==> src/rtl/hack_rom_loader_if.sv <==
// Host ioctl download bus plus the ROM write port and CPU control outputs of the loader.
interface hack_rom_loader_if #(
  parameter int unsigned ADDR_WIDTH = 15
);
  logic                  ioctl_download;
  logic                  ioctl_wr;
  logic [24:0]           ioctl_addr;
  logic [7:0]            ioctl_dout;
  logic [7:0]            ioctl_index;
  logic                  ioctl_wait;
  logic                  rom_we;
  logic [ADDR_WIDTH-1:0] rom_addr;
  logic [15:0]           rom_data;
  logic                  cpu_reset;
  logic                  load_done;
  logic                  overflow;
  logic [15:0]           word_count;

  modport master (
    output ioctl_download, ioctl_wr, ioctl_addr, ioctl_dout, ioctl_index,
    input  ioctl_wait, rom_we, rom_addr, rom_data, cpu_reset, load_done,
           overflow, word_count
  );

  modport slave (
    input  ioctl_download, ioctl_wr, ioctl_addr, ioctl_dout, ioctl_index,
    output ioctl_wait, rom_we, rom_addr, rom_data, cpu_reset, load_done,
           overflow, word_count
  );
endinterface

==> src/rtl/hack_rom_loader.sv <==
// Assembles big-endian ioctl byte pairs into 16-bit ROM writes and holds the
// CPU in reset for the download plus a fixed settle period.
module hack_rom_loader #(
  parameter logic [7:0]  ROM_INDEX   = 8'h00,
  parameter int unsigned ADDR_WIDTH  = 15,
  parameter int unsigned HOLD_CYCLES = 16
) (
  input  logic              clk,
  input  logic              reset,
  hack_rom_loader_if.slave  bus
);

  localparam int unsigned CW = $clog2(HOLD_CYCLES + 1);

  typedef enum logic [1:0] {IDLE, LOAD, FLUSH, HOLD} state_e;

  state_e                state_q, state_d;
  logic [CW-1:0]         cnt_q, cnt_d;
  logic                  sel_q;
  logic                  pend_q, pend_d;
  logic [7:0]            hi_q, hi_d;
  logic [ADDR_WIDTH-1:0] paddr_q, paddr_d;
  logic                  rom_we_q, rom_we_d;
  logic [ADDR_WIDTH-1:0] rom_addr_q, rom_addr_d;
  logic [15:0]           rom_data_q, rom_data_d;
  logic                  cpu_reset_q, cpu_reset_d;
  logic                  load_done_q, load_done_d;
  logic                  overflow_q, overflow_d;
  logic [15:0]           word_count_q, word_count_d;

  logic                  sel, sel_rise, start;
  logic                  addr_ovf, odd;
  logic [ADDR_WIDTH-1:0] waddr;

  assign sel      = bus.ioctl_download && (bus.ioctl_index == ROM_INDEX);
  assign sel_rise = sel && !sel_q;
  assign waddr    = bus.ioctl_addr[ADDR_WIDTH:1];
  assign addr_ovf = |bus.ioctl_addr[24:ADDR_WIDTH+1];
  assign odd      = bus.ioctl_addr[0];

  always_comb begin
    state_d      = state_q;
    cnt_d        = cnt_q;
    pend_d       = pend_q;
    hi_d         = hi_q;
    paddr_d      = paddr_q;
    rom_we_d     = 1'b0;
    rom_addr_d   = rom_addr_q;
    rom_data_d   = rom_data_q;
    load_done_d  = 1'b0;
    overflow_d   = overflow_q;
    start        = 1'b0;
    word_count_d = (rom_we_q && (word_count_q != '1)) ? word_count_q + 16'd1
                                                      : word_count_q;

    case (state_q)
      IDLE: begin
        if (sel_rise) begin
          state_d = LOAD;
          start   = 1'b1;
        end
      end

      LOAD: begin
        if (!sel) begin
          state_d = pend_q ? FLUSH : HOLD;
          cnt_d   = CW'(HOLD_CYCLES);
        end else if (bus.ioctl_wr) begin
          if (addr_ovf) begin
            overflow_d = 1'b1;
          end else if (!odd) begin
            // A second high byte pushes out the previous one with a zero low byte.
            if (pend_q) begin
              rom_we_d   = 1'b1;
              rom_addr_d = paddr_q;
              rom_data_d = {hi_q, 8'h00};
            end
            hi_d    = bus.ioctl_dout;
            paddr_d = waddr;
            pend_d  = 1'b1;
          end else begin
            rom_we_d   = 1'b1;
            rom_addr_d = waddr;
            rom_data_d = (pend_q && (paddr_q == waddr)) ? {hi_q, bus.ioctl_dout}
                                                        : {8'h00, bus.ioctl_dout};
            pend_d     = 1'b0;
          end
        end
      end

      FLUSH: begin
        rom_we_d   = 1'b1;
        rom_addr_d = paddr_q;
        rom_data_d = {hi_q, 8'h00};
        pend_d     = 1'b0;
        state_d    = HOLD;
        cnt_d      = CW'(HOLD_CYCLES);
      end

      HOLD: begin
        if (sel_rise) begin
          state_d = LOAD;
          start   = 1'b1;
        end else if (cnt_q == CW'(1)) begin
          state_d     = IDLE;
          load_done_d = 1'b1;
        end else begin
          cnt_d = cnt_q - CW'(1);
        end
      end

      default: state_d = HOLD;
    endcase

    if (start) begin
      word_count_d = '0;
      overflow_d   = 1'b0;
      pend_d       = 1'b0;
    end

    cpu_reset_d = (state_d != IDLE);
  end

  always_ff @(posedge clk) begin
    if (reset) begin
      state_q      <= HOLD;
      cnt_q        <= CW'(HOLD_CYCLES);
      sel_q        <= 1'b0;
      pend_q       <= 1'b0;
      hi_q         <= '0;
      paddr_q      <= '0;
      rom_we_q     <= 1'b0;
      rom_addr_q   <= '0;
      rom_data_q   <= '0;
      cpu_reset_q  <= 1'b1;
      load_done_q  <= 1'b0;
      overflow_q   <= 1'b0;
      word_count_q <= '0;
    end else begin
      state_q      <= state_d;
      cnt_q        <= cnt_d;
      sel_q        <= sel;
      pend_q       <= pend_d;
      hi_q         <= hi_d;
      paddr_q      <= paddr_d;
      rom_we_q     <= rom_we_d;
      rom_addr_q   <= rom_addr_d;
      rom_data_q   <= rom_data_d;
      cpu_reset_q  <= cpu_reset_d;
      load_done_q  <= load_done_d;
      overflow_q   <= overflow_d;
      word_count_q <= word_count_d;
    end
  end

  // Stall the host for the cycle a write is presented so writes never collide.
  assign bus.ioctl_wait = rom_we_q;
  assign bus.rom_we     = rom_we_q;
  assign bus.rom_addr   = rom_addr_q;
  assign bus.rom_data   = rom_data_q;
  assign bus.cpu_reset  = cpu_reset_q | reset;
  assign bus.load_done  = load_done_q;
  assign bus.overflow   = overflow_q;
  assign bus.word_count = word_count_q;

endmodule

==> src/flat_wrapper.sv <==
// flat-port wrapper written by rule: the top's interface ports become plain ports
module hack_rom_loader_flat 
#(
  parameter logic [7:0]  ROM_INDEX   = 8'h00,
  parameter int unsigned ADDR_WIDTH  = 15,
  parameter int unsigned HOLD_CYCLES = 16
)
  (clk, reset, bus_ioctl_download, bus_ioctl_wr, bus_ioctl_addr, bus_ioctl_dout, bus_ioctl_index, bus_ioctl_wait, bus_rom_we, bus_rom_addr, bus_rom_data, bus_cpu_reset, bus_load_done, bus_overflow, bus_word_count);
  hack_rom_loader_if #(.ADDR_WIDTH(ADDR_WIDTH)) bus_i ();
  input  logic clk;
  input  logic reset;
  input wire logic [$bits(bus_i.ioctl_download)-1:0] bus_ioctl_download;
  input wire logic [$bits(bus_i.ioctl_wr)-1:0] bus_ioctl_wr;
  input wire logic [$bits(bus_i.ioctl_addr)-1:0] bus_ioctl_addr;
  input wire logic [$bits(bus_i.ioctl_dout)-1:0] bus_ioctl_dout;
  input wire logic [$bits(bus_i.ioctl_index)-1:0] bus_ioctl_index;
  output wire logic [$bits(bus_i.ioctl_wait)-1:0] bus_ioctl_wait;
  output wire logic [$bits(bus_i.rom_we)-1:0] bus_rom_we;
  output wire logic [$bits(bus_i.rom_addr)-1:0] bus_rom_addr;
  output wire logic [$bits(bus_i.rom_data)-1:0] bus_rom_data;
  output wire logic [$bits(bus_i.cpu_reset)-1:0] bus_cpu_reset;
  output wire logic [$bits(bus_i.load_done)-1:0] bus_load_done;
  output wire logic [$bits(bus_i.overflow)-1:0] bus_overflow;
  output wire logic [$bits(bus_i.word_count)-1:0] bus_word_count;
  assign bus_i.ioctl_download = bus_ioctl_download;
  assign bus_i.ioctl_wr = bus_ioctl_wr;
  assign bus_i.ioctl_addr = bus_ioctl_addr;
  assign bus_i.ioctl_dout = bus_ioctl_dout;
  assign bus_i.ioctl_index = bus_ioctl_index;
  assign bus_ioctl_wait = bus_i.ioctl_wait;
  assign bus_rom_we = bus_i.rom_we;
  assign bus_rom_addr = bus_i.rom_addr;
  assign bus_rom_data = bus_i.rom_data;
  assign bus_cpu_reset = bus_i.cpu_reset;
  assign bus_load_done = bus_i.load_done;
  assign bus_overflow = bus_i.overflow;
  assign bus_word_count = bus_i.word_count;
  hack_rom_loader #(.ROM_INDEX(ROM_INDEX), .ADDR_WIDTH(ADDR_WIDTH), .HOLD_CYCLES(HOLD_CYCLES)) u_core (.clk(clk), .reset(reset), .bus(bus_i));
endmodule
==> config.mk <==
export PLATFORM = asap7
export DESIGN_NAME = hack_rom_loader_flat
export DESIGN_NICKNAME = d
export VERILOG_FILES = /design/src/rtl/hack_rom_loader_if.sv /design/src/rtl/hack_rom_loader.sv /design/src/flat_wrapper.sv
export SDC_FILE = /design/constraint.sdc
export NUM_CORES = 1
export LEC_CHECK = 0
export ABC_AREA = 0
export ABC_CLOCK_PERIOD_IN_PS = 520
export BUFFER_PORTS_ARGS = -buffer_cell BUFx2_ASAP7_75t_R
export CAP_MARGIN = 20
export CELL_PAD_IN_SITES_DETAIL_PLACEMENT = 1
export CELL_PAD_IN_SITES_GLOBAL_PLACEMENT = 1
export CORE_UTILIZATION = 44
export CORNER = WC
export DETAILED_ROUTE_END_ITERATION = 16
export PLACE_DENSITY = 0.91
export SKIP_CTS_REPAIR_TIMING = 1
export SYNTH_ARGS = -nofsm -noshare
export SYNTH_HDL_FRONTEND = slang
export SYNTH_SLANG_ARGS = --single-unit
==> constraint.sdc <==
# times in ps, capacitances in fF
create_clock -name clk -period 520 [get_ports clk]
set_clock_uncertainty 15 [all_clocks]
set_input_delay 78 -clock clk [delete_from_list [all_inputs] [get_ports clk]]
set_output_delay 78 -clock clk [all_outputs]
set_load 2 [all_outputs]
# Word-level counts from Yosys, hierarchy flattened

Index checks and enable logic that the tools add are counted.

Add/subtract/negate cells: 2
Eq/ne operators: 13
Mux-type cells: 37
Bitwise logic cells: 4
Reduce and logical (&&, ||, !) cells: 19

Operators by type and width:

| operator              | number |
|---|---|
| $mux 16               | 6 |
| $mux 15               | 5 |
| $pmux 16 s2           | 1 |
| $pmux 15 s2           | 1 |
| $add 16x1->16 const B | 1 |
| $ne 16x16->1 const B  | 1 |
| $eq 15x15->1          | 1 |
| $mux 5                | 3 |
| $pmux 5 s3            | 1 |
| $mux 1                | 13 |
| $reduce_and 4->1      | 3 |
| $ne 2x2->1 const B    | 5 |
| $reduce_and 5->1      | 2 |
| $reduce_or 9->1       | 1 |
| $logic_not 8->1       | 1 |
| $mux 2                | 4 |
| $pmux 2 s4            | 1 |
| $eq 5x1->1 const B    | 1 |
| $sub 5x1->5 const B   | 1 |
| $eq 2x2->1 const B    | 2 |
| $logic_and 1x1->1     | 4 |
| $pmux 1 s2            | 2 |
| $reduce_bool 2->1     | 2 |
| $reduce_or 2->1       | 2 |
| 9 further kinds       | 11 |

Bits in registers: 83
Output and inout bits: 52
Logic and storage cells: 88

# Longest topological paths before layout

Gate-level depths: netlist (run 1).

Depth after elaboration: 8
Depth in mapped cells: 9

# Worst setup path after synthesis (run 1)

Ideal clock, no wire load.

Path type: input -> register
Start: input port bus_ioctl_addr[20]
End: register u_core.paddr_q[1]
Arrival: 445.9 ps
Required time: 477.7 ps
Slack: 31.8 ps
Stages: 8
Cell sequence: OR4x1 -> OR3x1 -> OR5x1 -> BUFx6f -> BUFx6f -> NAND2x1 -> OA211x2 -> BUFx3

Word-level cells in the longest chain between the ends: 3

Ends and longest elaborated chain:

| element                    | line                   | source |
|---|---|---|
| start: declaration         | flat_wrapper.sv:14     | `input wire logic [$bits(bus_i.ioctl_addr)-1:0] bus_ioctl_addr;` |
| $reduce_or 9->1            | hack_rom_loader.sv:38  | `assign addr_ovf = \|bus.ioctl_addr[24:ADDR_WIDTH+1];` |
| $not 1->1 (no line)        | -                      |  |
| $reduce_and 5->1 (no line) | -                      |  |
| end signal: assignment     | hack_rom_loader.sv:145 | `paddr_q <= paddr_d;` |
| end: declaration           | hack_rom_loader.sv:22  | `logic [ADDR_WIDTH-1:0] paddr_q, paddr_d;` |

No other way between the ends.
A chain may end at the register's enable or synchronous reset.

# Worst setup path after layout (run 1)

Start: register u_core.state_q[0]
End: register u_core.rom_addr_q[8], in the netlist u_core.bus.rom_addr[8]

Word-level cells in the longest chain between the ends: 3

Ends and longest elaborated chain:

| element                                      | line                   | source |
|---|---|---|
| start: declaration                           | hack_rom_loader.sv:17  | `state_e state_q, state_d;` |
| start signal: assignment                     | hack_rom_loader.sv:140 | `state_q <= state_d;` |
| $eq 2x1->1 or $eq 2x2->1 (tied branches)     | hack_rom_loader.sv:56  | `case (state_q)` |
| $ne 3x2->1 (no line) (tied with other cells) | -                      |  |
| $reduce_and 5->1 (no line)                   | -                      |  |
| end signal: assignment                       | hack_rom_loader.sv:147 | `rom_addr_q <= rom_addr_d;` |
| end: declaration                             | hack_rom_loader.sv:24  | `logic [ADDR_WIDTH-1:0] rom_addr_q, rom_addr_d;` |

Parallel ways exist; a longest one is shown, timed or not.

==> results of run 1 <==
## worst max path at each step
stage                                      start                              endpoint  depth (start not counted)
detailed placement            bus_ioctl_addr[20]        u_core.paddr_q[9]$_SDFFE_PP0P_                          7
finish              u_core.state_q[0]$_SDFF_PP1_   u_core.bus.rom_addr[8]$_SDFFE_PP0P_                          6
CTS                 u_core.state_q[0]$_SDFF_PP1_  u_core.bus.rom_addr[12]$_SDFFE_PP0P_                          6
global placement              bus_ioctl_addr[20]        u_core.paddr_q[9]$_SDFFE_PP0P_                          7
global route        u_core.state_q[0]$_SDFF_PP1_  u_core.bus.rom_addr[11]$_SDFFE_PP0P_                          6
floorplan                     bus_ioctl_addr[20]        u_core.paddr_q[1]$_SDFFE_PP0P_                          8
## cell families (layout without fill, tap and decap cells)
| group | after synthesis | count (layout) | synth area share (%) |
|---|---|---|---|
| AND/OR/NAND/NOR | 184 | 184 | 26.38 |
| buffers and inverters | 139 | 198 | 13.20 |
| AO/OA/AOI/OAI | 119 | 119 | 22.10 |
| flip-flops | 83 | 83 | 37.58 |
| XOR/XNOR | 3 | 3 | 0.7471 |
## layer usage
layer	GRT usage, %	vias to the layer above
M7	0	-
M1	-	1905
M2	18.60	2585
M4	2.529	71
M3	17.85	281
M6	0	0
M5	3.759	2
## sequential cells by signal (all words and copies together) (netlist names)
register               cells
u_core.sel_q               1
u_core.bus.rom_addr       15
u_core.bus.ioctl_wait      1
u_core.paddr_q            15
u_core.bus.overflow        1
u_core.bus.load_done       1
u_core.pend_q              1
u_core.bus.rom_data       16
u_core.cpu_reset_q         1
u_core.state_q             2
u_core.hi_q                8
u_core.cnt_q               5
u_core.bus.word_count     16
## worst reg2reg max path, stage by stage (launching register included)
cell and delay, ps:
DFFHQNx1 112, INVx1 56, AND5x1 70, AND5x1 105, BUFx3 70, OR3x1 43
AOI21x1 17
## through the flow
step	total power (µW)	util, %
CTS	341.0	50.76
global placement	216.8	48.83
finish	340.4	50.77
floorplan	208.7	-
global route	349.0	50.77
detailed placement	218.4	48.83
## area by class of cell
cell class,count,area [µm²]
Sequential cell,83,24.20
Tap cell,88,2.566
Fill cell,1016,70.42
Inverter,71,3.120
Clock buffer,14,2.377
Timing Repair Buffer,111,8.267
Multi-Input combinational cell,306,31.71
Clock inverter,2,0.3937
## cells in the mapped netlist, types with 15 or more instances
cell type   n
AND3x1     18
NOR2x1     24
AO221x1    15
NAND2x1    47
BUFx2      52
AO32x1     16
OR3x1      29
DFFHQNx1   83
AND2x2     19
OA211x2    37
INVx1      71
AOI21x1    21
## where the power goes
group | internal, µW | switching (µW)
clock | 74.3 | 53.5
sequential | 157 | 5.58
combinational | 22.9 | 26.4
total | 254 | 85.5
==> impl_metrics.ini, run 1 <==
[status]
run_status = finished, final reports clean

[timing]
min_period_ps = 496.6
timing.final.ws_setup_ps = 23.45
setup_violations = 0
setup_tns_ps = 0
tightest_slew_ps = 192.8
setup_repair_after_global_routing_missed_its_margin = no
fmax_mhz = 2014
finalMaxSlewViolations = 0
worst_hold_slack_ps = 15.38
min_period_over_period_pct = 95.49
slew_headroom_pct = 39.75
hold_viol = 0

[setup_path]
cp_num_buf_inv = 2
arrival_ps = 568
r2r-end = u_core.bus.rom_addr[8]$_SDFFE_PP0P_
cp.required_ps = 591
worst_r2r_path_depth = 6
critical_path_peak_fanout = 15
critical_path.max_stage_delay_ps = 112
critical_path.reg2reg.startpoint = u_core.state_q[0]$_SDFF_PP1_
path_delay_family = simple AND/OR/NAND/NOR gates
most_common_cell_type_on_the_critical_path = AND5x1
worst_path_slowest_cell = DFFHQNx1
cp-start-kind = flop
cp_cell_sequence = INVx1 > AND5x1 > AND5x1 > BUFx3 > OR3x1 > AOI21x1
timing.setup.critical_path_class = reg2reg
setup.reg_to_reg.worst_slack_ps = 23
critPathCaptureType = flop

[finish]
antennaDiodeCount = 0
post_route_cells_drive_above_1_share_pct = 36.46
mostFrequentLayoutCell = BUFx2
nets = 627
finalNonFillerCells = 675
final_cell_mix = 109 x BUFx2, 83 x DFFHQNx1, 70 x INVx1
area.growth.synth_to_final_pct = 12.79
postLayoutCellArea_um2 = 72.64

[worst_hold_path]
hold_path.class = in2reg
whs_path_depth = 2
worstHoldEndpoint = u_core.hi_q[5]$_SDFFE_PP0P_
holdCritStartpoint = bus_ioctl_dout[5]

[yosys]
largest_cells_by_area_after_synthesis = DFFHQNx1 38%, OA211x2 6.7%, NAND2x1 6.4%
ys_seq_area_share_pct = 37.58
cell_taking_the_most_area_after_synthesis = DFFHQNx1
synth_area_um2 = 64.40
synth.yosys.warnings = 1
ys_async_sr_fraction_pct = 0
dominantRegCellSynth = DFFHQNx1
netlist_instances = 528
synth.distinct_cells = 31
postSynthAreaPerCell_um2 = 0.1220
synth-seq-cells = 83
synthDominantCellAreaShare_pct = 37.58
synth.net_count = 573

[grt]
grt_first_pass_wirelength_um = 2229
pin_count_of_the_biggest_net_entering_global_routing = 41
grt.overflow.total = 0
gr-usage-all-layers_pct = 8.785
vias_in_the_first_global_route = 4729

[drt]
wl_per_cell_um = 2.092
drt-m2-wl_um = 528
detailed_route_iter0_violations = 161
routed_wl_um = 1412
detailroute.via_count = 4844
post_drt_via_cell_ratio = 7.176
drtAntennaViolNets = 0
wl_m4_um = 123
route.m3.wl_um = 685
drc_markers = 0
dr.pass1.iters = 4

[floorplanning]
row_count = 44
io_pins = 97
design.die.area_um2 = 198.8
die_boundary_height_um = 14.10
core_area_um2 = 143.1
chipWidth_um = 14.10
floorplan.initialDensity_pct = 45.02

[placement]
placed_cells_incl_taps = 659
portBuffers = 96
place_worst_setup_slack_ps = 11.19
placer_s_final_routability_congestion_estimate = 0.5577
place_area_um2 = 69.85
place_hpwl_um = 1080

[clocking]
clock_tree_from_tritoncts = done
clk_root_buffer_cell = BUFx4
numCtsBuffers = 9
clock_tree.htree_level_count = 3
cts_clk_pin_slew_worst_paths_ps = 40
clock-sinks = 83
clk_path_buf_depth = 2
clk-insertion-delay-late_ps = 95

[power]
peakVddDrop_v = 0.001716
p_per_area_mw_per_mm2 = 4687
power.leakage_uw = 0.9845

[flow_run]
maxCapViolations = 0
Power figures use the tool's default switching activity.
==> run 2: changes to the inputs <==
--- a/config.mk
+++ b/config.mk
@@ -15,6 +15,7 @@
 export CORNER = WC
 export DETAILED_ROUTE_END_ITERATION = 16
 export PLACE_DENSITY = 0.91
+export REMOVE_ABC_BUFFERS = 1
 export SKIP_CTS_REPAIR_TIMING = 1
 export SYNTH_ARGS = -nofsm -noshare
 export SYNTH_HDL_FRONTEND = slang
==> run 2 against run 1 <==
Effect of this change:
- power decreased by 7.8%
- sequential power about the same
- design area decreased by 0.52%
- largest cell class unchanged
- clock power decreased by 21%
- setup slack improved by 14 ps
- cell count increased by 0.74%
- flip-flop and latch count unchanged
- clock-buffer cell count unchanged
- critical path depth unchanged
- via count increased by 0.99%
- sequential share of layout area increased by 0.17 points
==> impl_metrics.ini, run 2 (synthesized netlist as in run 1, its figures left out) <==
[drt]
routed_wl_um = 1400
drtAntennaViolNets = 0
wl_m4_um = 149
drt-m2-wl_um = 516
drc_markers = 0
route.m3.wl_um = 676
topRoutingLayerUsed = M5
detailed_route_iter0_violations = 101
detailroute.via_count = 4892
wl_per_cell_um = 2.059
dr.pass1.iters = 4
post_drt_via_cell_ratio = 7.194

[worst_hold_path]
holdCritStartpoint = bus_ioctl_dout[5]
worstHoldEndpoint = u_core.hi_q[5]$_SDFFE_PP0P_
hold_path.class = in2reg
whs_path_depth = 2

[setup_path]
setup.reg_to_reg.worst_slack_ps = 37
r2r-end = u_core.bus.rom_addr[1]$_SDFFE_PP0P_
critical_path.reg2reg.startpoint = u_core.state_q[0]$_SDFF_PP1_
cp-start-kind = flop
worst_r2r_path_depth = 6
timing.setup.critical_path_class = reg2reg
arrival_ps = 556
critPathCaptureType = flop
critical_path_peak_fanout = 12
cp.required_ps = 594

[timing]
finalMaxSlewViolations = 0
min_period_over_period_pct = 92.79
setup_violations = 0
min_period_ps = 482.5
slew_headroom_pct = 56.32
tightest_slew_ps = 139.8
setup_repair_after_global_routing_missed_its_margin = no
hold_viol = 0
fmax_mhz = 2072
setup_tns_ps = 0

[finish]
multi_input_area_um2 = 31.71
mostFrequentLayoutCell = BUFx2
finalNonFillerCells = 680
area_occupied_by_registers_um2 = 24.20
postLayoutCellArea_um2 = 72.26
nets = 634
area.growth.synth_to_final_pct = 12.20
antennaDiodeCount = 0
final_cell_mix = 114 x BUFx2, 83 x DFFHQNx1, 70 x INVx1
fillers = 992
post_route_cells_drive_above_1_share_pct = 36.99

[clocking]
cts_clk_pin_slew_worst_paths_ps = 37
clock-sinks = 83
clock_tree.htree_level_count = 3
clock_tree_from_tritoncts = done
numCtsBuffers = 9
clk_root_buffer_cell = BUFx4
clk_path_buf_depth = 2
clk-insertion-delay-late_ps = 95

[floorplanning]
design.die.area_um2 = 198.8
die_boundary_height_um = 14.10
io_pins = 97
core_area_um2 = 143.1
row_count = 44
chipWidth_um = 14.10
floorplan.initialDensity_pct = 45.02

[power]
power.leakage_uw = 0.9776
peakVddDrop_v = 0.001641
p_per_area_mw_per_mm2 = 4346

[placement]
place_area_um2 = 70.32
placer_s_final_routability_congestion_estimate = 0.5881
place_hpwl_um = 1083
placed_cells_incl_taps = 665
portBuffers = 96

[flow_run]
maxCapViolations = 0

[grt]
grt_first_pass_wirelength_um = 2226
vias_in_the_first_global_route = 4799
pin_count_of_the_biggest_net_entering_global_routing = 31
grt.overflow.total = 0
gr-usage-all-layers_pct = 8.781

[status]
run_status = finished, final reports clean
[run 2: changes by cell type in the layout (fill, tap and decap cells not counted)]
| cell | previous run | this run |
|---|---|---|
| BUFx10 | 0 | 1 |
| BUFx2 | 109 | 114 |
| BUFx24 | 3 | 1 |
| BUFx3 | 2 | 3 |
| BUFx4f | 0 | 2 |
| CKINVDCx5p33 | 1 | 0 |
| INVx3 | 1 | 0 |
[run 2: through the flow]
stage	setup WS [ps]	power (µW)	utilization, %	hold WS (ps)
2_1_floorplan	-78.12	203.4	-	54.32
3_3_place_gp	23.89	217.5	49.15	70.88
3_5_place_dp	16.13	218.9	49.15	71.50
4_1_cts	38.56	314.4	50.46	-5.048
5_1_grt	17.90	321.8	50.51	8.299
6_report	37.48	314.0	50.51	16.48
[run 2: power by group]
part	internal (µW)	total (µW)	leakage, µW	switching, µW
combinational	23.2	50.3	0.731	26.4
sequential	157	163	0.212	5.44
clock	52.6	101	0.0337	48.3
[run 2: worst max-delay path by stage]
stage | cells past startpoint | start | end
CTS | 6 | u_core.state_q[0]$_SDFF_PP1_ | u_core.bus.rom_addr[13]$_SDFFE_PP0P_
floorplan | 5 | bus_ioctl_addr[20] | u_core.hi_q[0]$_SDFFE_PP0P_
global placement | 7 | bus_ioctl_index[5] | u_core.paddr_q[1]$_SDFFE_PP0P_
detailed placement | 7 | bus_ioctl_index[5] | u_core.hi_q[4]$_SDFFE_PP0P_
finish | 6 | u_core.state_q[0]$_SDFF_PP1_ | u_core.bus.rom_addr[1]$_SDFFE_PP0P_
global route | 6 | u_core.state_q[0]$_SDFF_PP1_ | u_core.bus.rom_addr[2]$_SDFFE_PP0P_
[run 2: cell type report]
type,instances,share of cell area [%]
Tap cell,88,3.551
Clock buffer,14,2.583
Sequential cell,83,33.49
Multi-Input combinational cell,306,43.89
Inverter,71,4.318
Timing Repair Buffer,118,12.17
[run 2: worst max-delay path, cell delays in order (launching register included)]
cell      delay, ps
DFFHQNx1        102
INVx1            51
AND5x1           68
AND5x1          110
BUFx2            76
OR3x1            39
AOI21x1          16
[run 2: metal layers]
layer	GRT usage, %	vias up
M3	17.37	278
M5	3.654	0
M1	-	1917
M2	19.08	2636
M6	0	0
M4	2.711	61
M7	0	-
